===== src/rtl/feature_word_serializer_if.sv =====
// ---------------------------------------------------------------------------
// feature_word_serializer_if
// Bus bundle for feature_word_serializer: the column-vector capture side
// (data_i/valid_i/ready_o/addr_offset_i) and the word stream side
// (data_o/valid_o/ready_i/addr_o/last_o).
//   master : the serializer view (drives ready_o and the word stream)
//   slave  : the environment view (drives vectors in, accepts words)
// Optional macro FWS_WORD_LIMIT_EN adds num_words_i (per-vector word count).
// ---------------------------------------------------------------------------
interface feature_word_serializer_if #(
   parameter int aflDimY      = 128,
   parameter int inputWidth   = 32,
   parameter int elementWidth = 4,
   parameter int addrWidth    = 32
);
   localparam int numWords = aflDimY / (inputWidth / elementWidth);
   localparam int cntW     = $clog2(numWords + 1);

   logic [aflDimY-1:0][elementWidth-1:0] data_i;
   logic                                 valid_i;
   logic                                 ready_o;
   logic [addrWidth-1:0]                 addr_offset_i;
   logic [inputWidth-1:0]                data_o;
   logic                                 valid_o;
   logic                                 ready_i;
   logic [addrWidth-1:0]                 addr_o;
   logic                                 last_o;
`ifdef FWS_WORD_LIMIT_EN
   logic [cntW-1:0]                      num_words_i;
`endif

   modport master (
`ifdef FWS_WORD_LIMIT_EN
      input  num_words_i,
`endif
      input  data_i, valid_i, addr_offset_i, ready_i,
      output ready_o, data_o, valid_o, addr_o, last_o
   );

   modport slave (
`ifdef FWS_WORD_LIMIT_EN
      output num_words_i,
`endif
      output data_i, valid_i, addr_offset_i, ready_i,
      input  ready_o, data_o, valid_o, addr_o, last_o
   );
endinterface


===== src/rtl/feature_word_serializer.sv =====
// ---------------------------------------------------------------------------
// feature_word_serializer
// Captures one column vector (aflDimY elements x elementWidth bits) and drains
// it as inputWidth-bit words with valid/ready flow control. Each word carries
// addr_o = base offset + word index (wraps modulo 2^addrWidth). Element
// (k*inputElements + j) of word k sits at data_o[j*elementWidth +: elementWidth].
// Ports:
//   clk   : clock, rising edge
//   nrst  : asynchronous active-low reset
//   bus   : feature_word_serializer_if.master
//           capture side  data_i, valid_i, ready_o, addr_offset_i
//           stream side   data_o, valid_o, ready_i, addr_o, last_o
//           num_words_i   (only with FWS_WORD_LIMIT_EN)
// Optional feature macro: FWS_WORD_LIMIT_EN -- per-vector word count taken
// from num_words_i on capture, clamped to numWords; 0 emits nothing.
// ---------------------------------------------------------------------------
module feature_word_serializer #(
   parameter int aflDimY      = 128,
   parameter int inputWidth   = 32,
   parameter int elementWidth = 4,
   parameter int addrWidth    = 32
) (
   input  logic                          clk,
   input  logic                          nrst,
   feature_word_serializer_if.master     bus
);
   localparam int inputElements = inputWidth / elementWidth;
   localparam int numWords      = aflDimY / inputElements;
   localparam int cntW          = $clog2(numWords + 1);
   localparam int idxW          = (numWords > 1) ? $clog2(numWords) : 1;

   if ((inputWidth % elementWidth) != 0) begin : g_bad_elem
      $error("feature_word_serializer: inputWidth must be a multiple of elementWidth");
   end
   if ((aflDimY % inputElements) != 0) begin : g_bad_dim
      $error("feature_word_serializer: aflDimY must be a multiple of inputWidth/elementWidth");
   end

   typedef enum logic {IDLE, SEND} state_e;

   state_e                               state_q;
   // The captured vector viewed as words: same bit layout as data_i, so
   // word k holds elements k*inputElements .. k*inputElements+inputElements-1.
   logic [numWords-1:0][inputWidth-1:0]  buf_q;
   logic [addrWidth-1:0]                 base_q;
   logic [cntW-1:0]                      count_q;
   logic [cntW-1:0]                      limit_q;
   logic [cntW-1:0]                      limit_d;

   logic valid_w, last_w, hs_w, ready_w, capture_w;

`ifdef FWS_WORD_LIMIT_EN
   always_comb begin
      limit_d = bus.num_words_i;
      if (bus.num_words_i > cntW'(numWords)) limit_d = cntW'(numWords);
   end
`else
   assign limit_d = cntW'(numWords);
`endif

   assign valid_w   = (state_q == SEND);
   assign last_w    = (count_q == (limit_q - cntW'(1)));
   assign hs_w      = valid_w & bus.ready_i;
   // Accept a new vector in the same cycle the last word leaves: no bubble.
   assign ready_w   = ~valid_w | (hs_w & last_w);
   assign capture_w = bus.valid_i & ready_w;

   always_ff @(posedge clk or negedge nrst) begin
      if (!nrst) begin
         state_q <= IDLE;
         buf_q   <= '0;
         base_q  <= '0;
         count_q <= '0;
         limit_q <= '0;
      end else begin
         if (capture_w) begin
            // A capture always wins over the last-word handshake it overlaps.
            buf_q   <= bus.data_i;
            base_q  <= bus.addr_offset_i;
            count_q <= '0;
            limit_q <= limit_d;
            state_q <= (limit_d == '0) ? IDLE : SEND;
         end else if (hs_w) begin
            if (last_w) state_q <= IDLE;
            else        count_q <= count_q + cntW'(1);
         end
      end
   end

   assign bus.ready_o = ready_w;
   assign bus.valid_o = valid_w;
   assign bus.last_o  = valid_w & last_w;
   assign bus.data_o  = valid_w ? buf_q[count_q[idxW-1:0]] : '0;
   assign bus.addr_o  = valid_w ? (base_q + addrWidth'(count_q)) : '0;

endmodule


===== src/flat_wrapper.sv =====
// flat-port wrapper written by rule: the top's interface ports become plain ports
module feature_word_serializer_flat 
#(
   parameter int aflDimY      = 128,
   parameter int inputWidth   = 32,
   parameter int elementWidth = 4,
   parameter int addrWidth    = 32
)
  (clk, nrst, bus_data_i, bus_valid_i, bus_addr_offset_i, bus_ready_i, bus_ready_o, bus_data_o, bus_valid_o, bus_addr_o, bus_last_o);
  feature_word_serializer_if #(.aflDimY(aflDimY), .inputWidth(inputWidth), .elementWidth(elementWidth), .addrWidth(addrWidth)) bus_i ();
  input  logic clk;
  input  logic nrst;
  input wire logic [$bits(bus_i.data_i)-1:0] bus_data_i;
  input wire logic [$bits(bus_i.valid_i)-1:0] bus_valid_i;
  input wire logic [$bits(bus_i.addr_offset_i)-1:0] bus_addr_offset_i;
  input wire logic [$bits(bus_i.ready_i)-1:0] bus_ready_i;
  output wire logic [$bits(bus_i.ready_o)-1:0] bus_ready_o;
  output wire logic [$bits(bus_i.data_o)-1:0] bus_data_o;
  output wire logic [$bits(bus_i.valid_o)-1:0] bus_valid_o;
  output wire logic [$bits(bus_i.addr_o)-1:0] bus_addr_o;
  output wire logic [$bits(bus_i.last_o)-1:0] bus_last_o;
  assign bus_i.data_i = bus_data_i;
  assign bus_i.valid_i = bus_valid_i;
  assign bus_i.addr_offset_i = bus_addr_offset_i;
  assign bus_i.ready_i = bus_ready_i;
  assign bus_ready_o = bus_i.ready_o;
  assign bus_data_o = bus_i.data_o;
  assign bus_valid_o = bus_i.valid_o;
  assign bus_addr_o = bus_i.addr_o;
  assign bus_last_o = bus_i.last_o;
  feature_word_serializer #(.aflDimY(aflDimY), .inputWidth(inputWidth), .elementWidth(elementWidth), .addrWidth(addrWidth)) u_core (.clk(clk), .nrst(nrst), .bus(bus_i));
endmodule

===== config.mk =====
export PLATFORM = asap7
export DESIGN_NAME = feature_word_serializer_flat
export DESIGN_NICKNAME = d
export VERILOG_FILES = /design/src/rtl/feature_word_serializer_if.sv /design/src/rtl/feature_word_serializer.sv /design/src/flat_wrapper.sv
export SDC_FILE = /design/constraint.sdc
export NUM_CORES = 1
export LEC_CHECK = 0
export BUFFER_PORTS_ARGS = -buffer_cell BUFx2_ASAP7_75t_R
export CAP_MARGIN = 20
export CORE_ASPECT_RATIO = 1.2
export CORE_MARGIN = 1
export CORE_UTILIZATION = 45
export CORNER = TC
export DETAILED_ROUTE_END_ITERATION = 10
export GPL_ROUTABILITY_DRIVEN = 0
export PLACE_DENSITY = 0.69
export SYNTH_ARGS = -nofsm -noshare
export SYNTH_HDL_FRONTEND = slang
export SYNTH_SLANG_ARGS = --single-unit

===== constraint.sdc =====
# times in ps, capacitances in fF
create_clock -name clk -period 630 [get_ports clk]
set_input_delay 157.5 -clock clk [delete_from_list [all_inputs] [get_ports clk]]
set_output_delay 157.5 -clock clk [all_outputs]
set_load 5 [all_outputs]

==> impl_metrics.json <==
{
  "sequentialPowerShare_pct": 34.8,
  "power-per-cell-area_nw_per_um2": 12210,
  "placedInstanceArea_um2": 491.8,
  "synth_flop_cell": "DFFASRHQNx1",
  "total_leakage_power_nw": 348.7,
  "relative_slew_margins_pct": 9.382,
  "via_count_of_the_first_global_routing_pass": 28415,
  "drc": 0,
  "final_layout_size_suffix_gt1_share_pct": 34.09,
  "power.net_switching_mw": 2.388,
  "end_kind": "output pin",
  "drt-initial-drc-count": 985,
  "synthesis.yosys.warnings": 1,
  "synth_cell_types": 32,
  "fin_crit_ps": 640.3,
  "grt_pass1_wl_mm": 17.46,
  "final-setup-viol-count": 26,
  "timing.reg2reg.worst_path_depth": 7,
  "cts_tree": "built",
  "synth.top_cell.area_share_pct": 49.17,
  "cts_inserted_buffers": 30,
  "regToRegSetupSlack_ps": 135,
  "maximum_number_of_pins_on_one_net_before_global_route_repair": 124,
  "filler_cell_count": 5113,
  "timing.critical_path.arrival_ps": 483,
  "clock_tree.buffer_depth": 3,
  "maxCapViolations": 0,
  "route.antenna.remaining_nets": 0,
  "yosysTopAreaCell": "DFFASRHQNx1",
  "detailroute.via_count": 32506,
  "switching_share_of_power_pct": 38.30,
  "proportion_of_power_drawn_by_the_clock_network_pct": 12.1,
  "worst-path-buf-inv": 3,
  "seq_area_frac_synth_pct": 49.17,
  "clk_transition_reported_paths_ps": 18,
  "grt.total_usage_pct": 13.29,
  "finalInstanceArea_um2": 510.5,
  "fin_skew_ps": 11.61,
  "syn-instance-count": 3052,
  "numPlacedInstances": 4341,
  "floorplan.io_pins": 615,
  "cell_with_the_most_instances_after_synthesis": "AO21x1",
  "std_cell_rows": 124,
  "worstHoldPathType": "primary input to asynchronous set/reset pin",
  "grt_setup_unrepaired": "true",
  "post_synth.cell_area_avg_um2": 0.1392,
  "routed_via_density": 7.343,
  "whs_ps": 49.44,
  "antenna_cells_inserted": 0,
  "routedWlPerCell_um": 2.815,
  "area_delta_synth_final_pct": 20.16,
  "clock.fmax_ghz": 1.562,
  "critical_path_peak_fanout": 123,
  "reg2reg_to": "u_core.base_q[19]",
  "cpPeakStageDelay_ps": 84,
  "initial_utilization_pct": 45.36,
  "synthArstFlopShare_pct": 100.0,
  "final_hold_viol_count": 0,
  "flops_latches_synth": 551,
  "synthTopCellsByCount": "AO21x1 (611), DFFASRHQNx1 (551), NOR2x1 (319)",
  "layoutNonFillerInstCount": 4427,
  "max_slew.worst_pin.slew_ps": 290.0,
  "internal_power_mw": 3.846,
  "synth_area_um2": 424.8,
  "required_ps": 473,
  "layout_worst_path_cycle_share_pct": 101.6,
  "violations": "negative setup slack",
  "post_cts_hold_buffer_count": 0,
  "detail_route.wirelength_mm": 12.46,
  "floorplan.core_area_um2": 936.5,
  "critical-path-top-cell-by-count": "OA211x2",
  "clk_latency_ps": 107,
  "post_synth_main_area_contributors": "DFFASRHQNx1 (49%), AO21x1 (13%), OA211x2 (7.2%), NOR2x1 (6.6%), AND2x2 (5.7%)",
  "clock_sinks": 551,
  "ir_worst_vdd_mv": 4.716,
  "route.layer.m2.wl_mm": 4.112,
  "cts_htree_levels": 1,
  "path_delay_family": "compound AO/OA/AOI/OAI gates",
  "criticalPathCategory": "register to output pin",
  "fin_ws_ps": -10.35,
  "port_buffers": 614,
  "cts.root.buffer_cell": "BUFx8",
  "outcome": "complete, but fails checks",
  "post-dp-hpwl_mm": 9.098,
  "startpoint_type": "register",
  "drtPass1Iterations": 4,
  "grt_remaining_overflow": 0,
  "combPwrFrac_pct": 53.1,
  "die-area_um2": 1071,
  "fin_nets": 4642,
  "final_util_pct": 54.51,
  "die_height_um": 35.66,
  "cp_cell_sequence": "BUFx3 -> BUFx16f -> OA211x2 -> OR3x1 -> OA211x2 -> OA21x2 -> BUFx2",
  "worst_path_max_delay_cell": "OA211x2",
  "timing.final.max_slew_violations": 0,
  "detailroute.wirelength.m3_mm": 5.910,
  "die_width_um": 30.05,
  "wl_m4_mm": 1.905,
  "worst_r2r_startpoint": "u_core.count_q[2]"
}
==> area by class of cell <==
class	count	area (um2)	area share [%]
tie	551	24.10	4.721
inverter	270	11.87	2.325
clock buffer	50	11.82	2.316
tap	311	9.069	1.776
clock inverter	5	0.4520	0.08854
timing repair buffer	701	57.77	11.32
sequential	551	208.9	40.92
multi-input combinational	1988	186.5	36.54
==> logic make-up after synthesis <==
logic type	after synthesis	synth area share (%)
xor gates and xnor gates	20	0.7550
other	1	0.01030
buffers and inverters	513	7.162
adders and majority gates	3	0.1098
DFF	551	49.17
AOI/OAI and AO/OA	940	21.57
and+or+nand+nor	1024	21.23
==> flip-flops by register name (all words and copies together) (netlist names) <==
register	cells
u_core.base_q	32
u_core.count_q	5
u_core.limit_q	1
u_core.bus.valid_o	1
u_core.buf_q	512
==> cells in the final DEF (no fill, tap or decap), types with 3 or more instances in the layout <==
cell type / count
DFFASRHQNx1: 551
BUFx12f: 4
AND2x2: 277
NOR2x1: 319
OR5x1: 7
XOR2x2: 11
OA21x2: 40
INVx4: 3
OR3x1: 119
BUFx16f: 33
NAND2x1: 220
BUFx10: 16
BUFx8: 10
AOI21x1: 6
BUFx4f: 4
OR2x2: 12
BUFx2: 612
OR4x1: 15
OAI22x1: 3
TIEHIx1: 551
XNOR2x2: 9
AND3x1: 25
OAI21x1: 14
AO21x1: 610
NAND2x2: 10
BUFx6f: 18
AND3x2: 15
INVx1: 267
OA211x2: 261
BUFx3: 51
==> metal layers <==
layer / share of wire (%) / vias up / global-route usage (%)
M1: - / 11626 / -
M2: 33 / 17919 / 30.84
M3: 47 / 2578 / 26.49
M4: 15 / 379 / 4.775
M5: 4.2 / 4 / 3.318
M6: 0.024 / 0 / 0
M7: 0 / - / 0
==> metrics by stage <==
stage,power (mW),worst slack (ps),setup TNS [ps]
final,6.235,-10.35,-92.78
after global routing,6.420,-4.894,-36.53
after CTS,6.106,1.786,0
after detailed placement,5.336,77.80,0
after global placement,5.311,79.49,0
after floorplan,4.722,64.53,0
==> worst register-to-register path: stages (launching register included) <==
cell,delay (ps)
DFFASRHQNx1,83
BUFx3,54
OR4x1,71
OA31x2,38
NOR2x2,66
BUFx10,67
AND2x2,84
AO21x1,16
==> worst max path at each step <==
| stage | end | cells after the start | slack, ps | startpoint |
|---|---|---|---|---|
| 2_1_floorplan | bus_addr_o[20] | 11 | 65 | u_core.count_q[0] |
| 3_3_place_gp | bus_addr_o[8] | 7 | 79 | u_core.count_q[1] |
| 3_5_place_dp | bus_addr_o[8] | 7 | 78 | u_core.count_q[1] |
| 4_1_cts | bus_addr_o[20] | 9 | 2 | u_core.count_q[0] |
| 5_1_grt | bus_data_o[21] | 7 | -5 | u_core.count_q[1] |
| 6_report | bus_data_o[15] | 7 | -10 | u_core.count_q[1] |
==> power groups by stage <==
stage / Clock [mW] / Combinational (mW) / Sequential (mW)
2_1_floorplan: 0 / 2.58 / 2.14
3_3_place_gp: 0 / 3.12 / 2.19
3_5_place_dp: 0 / 3.14 / 2.19
4_1_cts: 0.757 / 3.18 / 2.17
5_1_grt: 0.786 / 3.44 / 2.20
6_report: 0.753 / 3.31 / 2.17
==> what timing repair did <==
item / 4_1_cts / 5_1_grt
setup buffers: 6 / 16
gates cloned: 2 / 7
pin swaps: 1 / 24
gates resized for setup: 21 / 70
endpoints found under the setup margin: 55 / 39
(Power assumes the default switching activity.)
